`src/rtl/tdm_demux_1_n_if.sv`:
```
// rtl/tdm_demux_1_n_if.sv - lane stream in / parallel frame out bundle for tdm_demux_1_n
// Ports:
//   din, din_valid, frame_sync : serial beat stream toward the demux
//   dout, dout_valid           : last complete frame and its one-cycle update pulse
//   slot, locked, sync_err     : framing status
// The master modport drives the stream. The slave modport is the demux.
interface tdm_demux_1_n_if #(
    parameter int N = 4,
    parameter int W = 1
);
    localparam int SEL_W = $clog2(N);

    logic [W-1:0]     din;
    logic             din_valid;
    logic             frame_sync;
    logic [N*W-1:0]   dout;
    logic             dout_valid;
    logic [SEL_W-1:0] slot;
    logic             locked;
    logic             sync_err;

    modport master (
        output din, din_valid, frame_sync,
        input  dout, dout_valid, slot, locked, sync_err
    );

    modport slave (
        input  din, din_valid, frame_sync,
        output dout, dout_valid, slot, locked, sync_err
    );
endinterface

```
`src/rtl/tdm_demux_1_n.sv`:
```
// rtl/tdm_demux_1_n.sv - 1:N time-division demultiplexer with frame_sync locking
// Ports:
//   clk : system clock, rising edge
//   rst : synchronous active-high reset
//   bus : tdm_demux_1_n_if.slave
//         din/din_valid/frame_sync in; dout/dout_valid/slot/locked/sync_err out
// Lane k of dout (dout[k*W +: W]) holds slot k of the last complete frame.
// All outputs come straight from registers.
module tdm_demux_1_n #(
    parameter int N = 4,
    parameter int W = 1
) (
    input  logic            clk,
    input  logic            rst,
    tdm_demux_1_n_if.slave  bus
);
    localparam int               SEL_W     = $clog2(N);
    localparam logic [SEL_W-1:0] LAST_SLOT = SEL_W'(N - 1);

    typedef enum logic {HUNT, LOCK} state_t;

    state_t           state_q, state_d;
    logic [SEL_W-1:0] slot_q, slot_d;
    logic [N*W-1:0]   stage_q, stage_d;
    logic [N*W-1:0]   dout_q, dout_d;
    logic             dv_q, dv_d;
    logic             err_q, err_d;

    // Staging with the current beat merged into lane[slot]
    logic [N*W-1:0]   written;
    // Fresh frame holding only the current beat in lane 0
    logic [N*W-1:0]   first_beat;

    always_ff @(posedge clk) begin
        if (rst) begin
            state_q <= HUNT;
            slot_q  <= '0;
            stage_q <= '0;
            dout_q  <= '0;
            dv_q    <= 1'b0;
            err_q   <= 1'b0;
        end else begin
            state_q <= state_d;
            slot_q  <= slot_d;
            stage_q <= stage_d;
            dout_q  <= dout_d;
            dv_q    <= dv_d;
            err_q   <= err_d;
        end
    end

    always_comb begin
        state_d    = state_q;
        slot_d     = slot_q;
        stage_d    = stage_q;
        dout_d     = dout_q;
        dv_d       = 1'b0;
        err_d      = 1'b0;
        written    = stage_q;
        written[int'(slot_q)*W +: W] = bus.din;
        first_beat = '0;
        first_beat[W-1:0] = bus.din;

        if (bus.din_valid) begin
            case (state_q)
                HUNT: begin
                    // Non-sync beats are dropped silently while hunting
                    if (bus.frame_sync) begin
                        stage_d = first_beat;
                        slot_d  = SEL_W'(1);
                        state_d = LOCK;
                    end
                end
                LOCK: begin
                    if (slot_q != '0) begin
                        if (!bus.frame_sync) begin
                            stage_d = written;
                            if (slot_q == LAST_SLOT) begin
                                slot_d = '0;
                                dout_d = written;
                                dv_d   = 1'b1;
                            end else begin
                                slot_d = slot_q + SEL_W'(1);
                            end
                        end else begin
                            // Early sync: abandon the partial frame and restart on this beat
                            err_d   = 1'b1;
                            stage_d = first_beat;
                            slot_d  = SEL_W'(1);
                        end
                    end else begin
                        if (bus.frame_sync) begin
                            stage_d = first_beat;
                            slot_d  = SEL_W'(1);
                        end else begin
                            // Missing sync: alignment is lost, drop back to hunting
                            err_d   = 1'b1;
                            stage_d = '0;
                            slot_d  = '0;
                            state_d = HUNT;
                        end
                    end
                end
                default: state_d = HUNT;
            endcase
        end
    end

    assign bus.dout       = dout_q;
    assign bus.dout_valid = dv_q;
    assign bus.slot       = slot_q;
    assign bus.locked     = (state_q == LOCK);
    assign bus.sync_err   = err_q;
endmodule
```
`src/flat_wrapper.sv`:
```
// flat-port wrapper written by rule: the top's interface ports become plain ports
module tdm_demux_1_n_flat 
#(
    parameter int N = 4,
    parameter int W = 1
)
  (clk, rst, bus_din, bus_din_valid, bus_frame_sync, bus_dout, bus_dout_valid, bus_slot, bus_locked, bus_sync_err);
  tdm_demux_1_n_if #(.N(N), .W(W)) bus_i ();
  input  logic clk;
  input  logic rst;
  input wire logic [$bits(bus_i.din)-1:0] bus_din;
  input wire logic [$bits(bus_i.din_valid)-1:0] bus_din_valid;
  input wire logic [$bits(bus_i.frame_sync)-1:0] bus_frame_sync;
  output wire logic [$bits(bus_i.dout)-1:0] bus_dout;
  output wire logic [$bits(bus_i.dout_valid)-1:0] bus_dout_valid;
  output wire logic [$bits(bus_i.slot)-1:0] bus_slot;
  output wire logic [$bits(bus_i.locked)-1:0] bus_locked;
  output wire logic [$bits(bus_i.sync_err)-1:0] bus_sync_err;
  assign bus_i.din = bus_din;
  assign bus_i.din_valid = bus_din_valid;
  assign bus_i.frame_sync = bus_frame_sync;
  assign bus_dout = bus_i.dout;
  assign bus_dout_valid = bus_i.dout_valid;
  assign bus_slot = bus_i.slot;
  assign bus_locked = bus_i.locked;
  assign bus_sync_err = bus_i.sync_err;
  tdm_demux_1_n #(.N(N), .W(W)) u_core (.clk(clk), .rst(rst), .bus(bus_i));
endmodule
```
`config.mk`:
```
export PLATFORM = asap7
export DESIGN_NAME = tdm_demux_1_n_flat
export DESIGN_NICKNAME = d
export VERILOG_FILES = /design/src/rtl/tdm_demux_1_n_if.sv /design/src/rtl/tdm_demux_1_n.sv /design/src/flat_wrapper.sv
export SDC_FILE = /design/constraint.sdc
export NUM_CORES = 1
export LEC_CHECK = 0
export ABC_AREA = 1
export BUFFER_PORTS_ARGS = -buffer_cell BUFx4_ASAP7_75t_R
export CAP_MARGIN = 20
export CORE_UTILIZATION = 49
export CORNER = WC
export CTS_CLUSTER_DIAMETER = 5
export DETAILED_ROUTE_END_ITERATION = 6
export PLACE_DENSITY = 0.75
export SLEW_MARGIN = 20
export SYNTH_ARGS = -nofsm -noshare
export SYNTH_HDL_FRONTEND = slang
export SYNTH_SLANG_ARGS = --single-unit
```
`constraint.sdc`:
```
# times in ps, capacitances in fF
create_clock -name clk -period 270 [get_ports clk]
set_input_delay 27 -clock clk [delete_from_list [all_inputs] [get_ports clk]]
set_output_delay 27 -clock clk [all_outputs]
set_load 5 [all_outputs]
```
### Yosys cells after proc, flatten, opt, wreduce, memory -nomap -nowiden

Index checks and enable logic that the tools add are counted.

| operators by class | value |
|---|---|
| $add $sub $neg | 1 |
| magnitude comparators | 2 |
| equal/unequal tests | 2 |
| muxes and demuxes | 20 |
| bitwise gates (word level) | 4 |
| reduce and logical (&&, ||, !) cells | 6 |

Operators with widths:

| cell | count |
|---|---|
| $mux W4 | 3 |
| $mux W1 | 8 |
| $mux W2 | 4 |
| $pmux W4 S2 | 1 |
| $reduce_and A5 Y1 | 1 |
| $reduce_or A5 Y1 | 1 |
| $bwmux W4 | 1 |
| $not A1 Y1 | 4 |
| $pmux W2 S2 | 1 |
| $lt A2 B3 Y1 const B | 1 |
| $reduce_or A3 Y1 | 1 |
| $add A2 B1 Y2 const B | 1 |
| $demux W1 S2 | 1 |
| $eq A2 B2 Y1 const B | 1 |
| $ge A2 B1 Y1 const B | 1 |
| $ne A2 B2 Y1 const B | 1 |
| $pmux W1 S2 | 1 |
| $reduce_and A2 Y1 | 1 |
| $reduce_bool A2 Y1 | 1 |
| $logic_and A1 B1 Y1 | 1 |

| word-level totals | value |
|---|---|
| bits in registers | 13 |
| input port bits | 5 |
| output and inout port bits | 9 |

### Logic depth before layout (Yosys ltp)

| depth | value |
|---|---|
| depth after elaboration | 8 |
| gate-level depth with buffers | 6 |

### Least setup slack after synthesis

No wires, ideal clock.

| path | value |
|---|---|
| kind | register to register |
| from | reg u_core.state_q (netlist: u_core.bus.locked) |
| to | reg u_core.dout_q[0] (netlist: u_core.bus.dout[0]) |
| setup time | 29.9 ps |
| data arrival time | 254.3 ps |
| data required time | 240.1 ps |
| setup slack | -14.2 ps |
| cell stages (with the launch flop) | 7 |
| path buffers | 0 |
| clock period less this slack | 284.2 ps |
| cells stage by stage | DFFHQNx1 -> INVx4 -> NAND2x2 -> INVx3 -> NAND2x2 -> NAND2x1 -> AOI21x1 |

| between the ends | value |
|---|---|
| cells in the longest elaborated chain, start to end | 1 |

RTL lines:

| item | line | source |
|---|---|---|
| start, declared | tdm_demux_1_n.sv:22 | `state_t state_q, state_d;` |
| start signal, assigned | tdm_demux_1_n.sv:43 | `state_q <= state_d;` |
| $reduce_and A5 Y1 (no source line) | - |  |
| end signal, assigned | tdm_demux_1_n.sv:46 | `dout_q <= dout_d;` |
| end, declared | tdm_demux_1_n.sv:25 | `logic [N*W-1:0] dout_q, dout_d;` |

Every way passes these cells.
A chain may end at the register's enable or synchronous reset.

### Worst setup path after layout

| path | value |
|---|---|
| from | reg u_core.slot_q[1] (netlist: u_core.bus.slot[1]) |
| to | reg u_core.dout_q[0] (netlist: u_core.bus.dout[0]) |

| between the ends | value |
|---|---|
| cells in the longest elaborated chain, start to end | 5 |
| elaborated cells on any way between the ends | 9 |
| classes of those cells | order compare (2); eq/ne (1); mux (3); reduce/logical (3) |

RTL lines:

| item | line | source |
|---|---|---|
| start, declared | tdm_demux_1_n.sv:23 | `logic [SEL_W-1:0] slot_q, slot_d;` |
| start signal, assigned | tdm_demux_1_n.sv:44 | `slot_q <= slot_d;` |
| $lt A2 B3 Y1 (implied by the code) or $ge A2 B1 Y1 (tied branches) | tdm_demux_1_n.sv:60 | `written[int'(slot_q)*W +: W] = bus.din;` |
| $logic_and A1 B1 Y1 (implied by the code) | tdm_demux_1_n.sv:60 |  |
| $mux W1 (implied by the code) | tdm_demux_1_n.sv:60 |  |
| $demux W1 S2 | tdm_demux_1_n.sv:60 |  |
| $bwmux W4 | tdm_demux_1_n.sv:60 |  |

Several ways; a longest one is shown, not always the timed one.

==> summary.md <==
| Metric | Value |
|---|---|
| Pre-antenna DRT Iters | 2 |
| Pin count of the biggest net entering global routing | 12 |
| Tmin final | around 280 ps |
| Req. time, crit path | 313 ps |
| P_leak | slightly below 200 nW |
| Fin. max-slew vios | 0 |
| Status | finished, violations left |
| Maximum clock path buffer count | 2 |
| Adder-cell share of the synthesized area | 0% |
| Vias/cell | ~4.9 |
| Yosys reg bits | 12 |
| # IOs | 14 |
| Vias in the first global route | about 760 |
| WS Path Type | reg -> reg |
| TritonCTS buffer count | 3 |
| Worst hold path stage count | 3 |
| IO buf count | 13 |
| Critical Path AT | 320 ps |
| Synthesized instance count | 91 |
| Chip width | ~6.7 um |
| DR iter-0 viols | 9 |
| Min-delay worst type | in -> reg |
| Post-synthesis cell area | approximately 11 um^2 |
| PD cells | between 6000 and 7000 mW/mm^2 |
| Compound-gate portion of the synthesized area | about a fifth |
| Chip height | between 6 and 7 um |
| GP Congestion | 0.479 |
| Failing checks | negative setup slack |
| M3 routed WL | about 80 um |
| CTS H-tree depth | 1 |
| Max frequency | roughly 3600 MHz |
| Synthesized Nets | 96 |
| TritonCTS clock tree | done |
| Worst Path Max Fanout | 8 |
| DP HPWL | approximately 130 um |
| Largest family of logic cells by synthesized area | simple AND/OR/NAND/NOR gates |
| Non-Filler Instances | between 100 and 150 |
| Post-synth cell types | 20 |
| Slew at the pin closest to its max-slew limit | ~80 ps |
| DRT M2 WL | approximately 64 um |
| Setup ws final | -6.16 ps |
| Clock latency on the worst-skew pair | between 60 and 70 ps |
| Number of nets with antenna violations after routing | 0 |
| Synth warnings | 1 |
| Core area | around 22 um^2 |
| Slowest stage delay, CP | 86 ps |
| # setup viols final | 6 |
| Final WL | between 150 and 200 um |
| Slowest-stage cell, CP | DFFHQNx1 |
| Average cell area after synthesis | about 0.12 um^2 |
| Max layer used | M5 |
| Total gr overflow | 0 |
| Final cycle utilization of the critical path | 102% |
| Max Cap Viol | 0 |
| Register area share after synthesis | a little under a third |
| R2R depth | 7 |
| Clock transition at the registers of the reported paths | roughly 36 ps |
| Layout fillers | 116 |
| GRT Total Usage | around 5.6% |
| Simple-gate share of the synthesized area | 33.8% |
| Full die area | 45.5 um^2 |
| CP endpoint kind | flop |
| Final count of hold timing violations | 0 |
| CP Cell Sequence | BUFx6f -> BUFx6f -> AOI21x1 -> INVx1 -> NAND2x1 -> NAND2x1 -> AOI21x1 |
| Clock tree root driver cell | BUFx2 |
| CTS Sinks | 12 |
| Routed wl M4 | approximately 17 um |
| First-pass GRT wire length | between 300 and 400 um |
| Inserted Diodes | 0 |
| Wire length per cell | between 1 and 1.5 um |
| Clk_skew | approximately 3.9 ps |
| VDD IR-drop max | between 2000 and 3000 uV |
| DR vias | just over 700 |
| Starting density of the core | around half |
| Layout cell share with drive strength beyond 1 | between 30% and 40% |
| Max_slew headroom | about 75% |
| NumNets Final | around 120 |
| RSZ-0062 raised after global routing | yes |
| DRC Markers | 0 |
| Final hold slack | approximately 16 ps |
| Placed insts | between 100 and 150 |
| Core Rows | 17 |
| CP Launch Type | flop |
| Area growth from synthesis to layout | 32.4% |
| Post-synthesis xor/xnor area fraction | 0% |
## cell families after synthesis
kind of cell	after synthesis
compound gates	20
buf+inv	23
flops	12
simple gates	36
## cell usage after synthesis
library cell,count,share of area [%]
OR3x1,1,0.79
INVx2,1,0.53
AOI211x1,1,1.6
DFFHQNx1,12,32
BUFx2,2,1.3
AO21x1,3,2.4
OAI21x1,4,4.2
INVx3,3,2.0
INVx1,14,5.5
NAND3x1,3,4.4
NAND2x1,20,16
NAND2x2,3,4.0
OA21x2,2,1.8
NOR2x1,6,4.8
BUFx12f,1,2.4
BUFx6f,1,1.3
NOR2x2,2,2.6
NOR3x1,1,1.5
AOI21x1,10,11
INVx4,1,0.79
## flip-flops by register name, indices dropped and copies added, names as in the netlist
register / flops
u_core.stage_q: 3
u_core.bus.dout_valid: 1
u_core.bus.locked: 1
u_core.bus.slot: 2
u_core.bus.sync_err: 1
u_core.bus.dout: 4
## worst paths after layout
kind	startpoint	to	slack, ps
setup reg to reg	u_core.bus.slot[1]	u_core.bus.dout[0]	-6
setup / recovery	u_core.bus.slot[1]	u_core.bus.dout[0]	-6
hold / removal	bus_din	u_core.bus.dout[3]	16
hold reg to reg	u_core.bus.dout[1]	u_core.bus.dout[1]	98
## cells in the final DEF, fill, tap and decap left out, drive strengths merged
master / count
NOR2: 8
AO21: 3
NOR3: 1
DFFHQN: 12
OR3: 1
NAND2: 23
BUF: 28
NAND3: 3
OA21: 2
AOI211: 1
OAI21: 4
INV: 19
AOI21: 10
## layer usage
layer | GRT usage (%) | up-vias
M3 | 10.4 | 31
M7 | 0 | -
M4 | 2.50 | 11
M5 | 2.56 | 0
M2 | 11.9 | 360
M6 | 0 | 0
M1 | - | 323
## cell type report
type	instances	area [um^2]	share of cell area, %
clock buffers	4	0.335	2.30
repair buffers	24	2.70	18.5
multi-input cells	56	6.07	41.5
flip-flops and latches	12	3.50	24.0
well taps	34	0.991	6.79
inverters	19	1.02	6.99
## per-stage QoR
stage / TNS, ps / utilization (%) / total power, mW / setup WS, ps / instance area [um^2]
2_1_floorplan: -65.0 / - / 0.0615 / -14.2 / 11.1
3_3_place_gp: 0 / 62.3 / 0.0655 / 2.87 / 13.4
3_5_place_dp: -1.56 / 62.3 / 0.0656 / -1.45 / 13.4
4_1_cts: -12.9 / 66.1 / 0.0948 / -3.43 / 14.3
5_1_grt: -117 / 67.7 / 0.0988 / -21.0 / 14.6
6_report: -22.5 / 67.7 / 0.0957 / -6.16 / 14.6
## what timing repair did
item	in CTS	in global routing
gates resized for setup	5	11
pin swaps	7	10
setup endpoints to repair	7	12
hold buffers	0	1
hold endpoints to repair	0	1
setup buffers	5	0
## power by group
part,internal [mW],switching (mW),total (mW)
clock,0.0141,0.0142,0.0283
combinational,0.0102,0.0135,0.0239
sequential,0.0426,0.000851,0.0435
## critical path: cells and delay by family, from the launching register on
| family | cells | cell delay [ps] |
|---|---|---|
| compound gates | 2 | 38 |
| simple gates | 2 | 40 |
| flops | 1 | 86 |
| buf+inv | 3 | 94 |
Power figures use the tool's default switching activity.
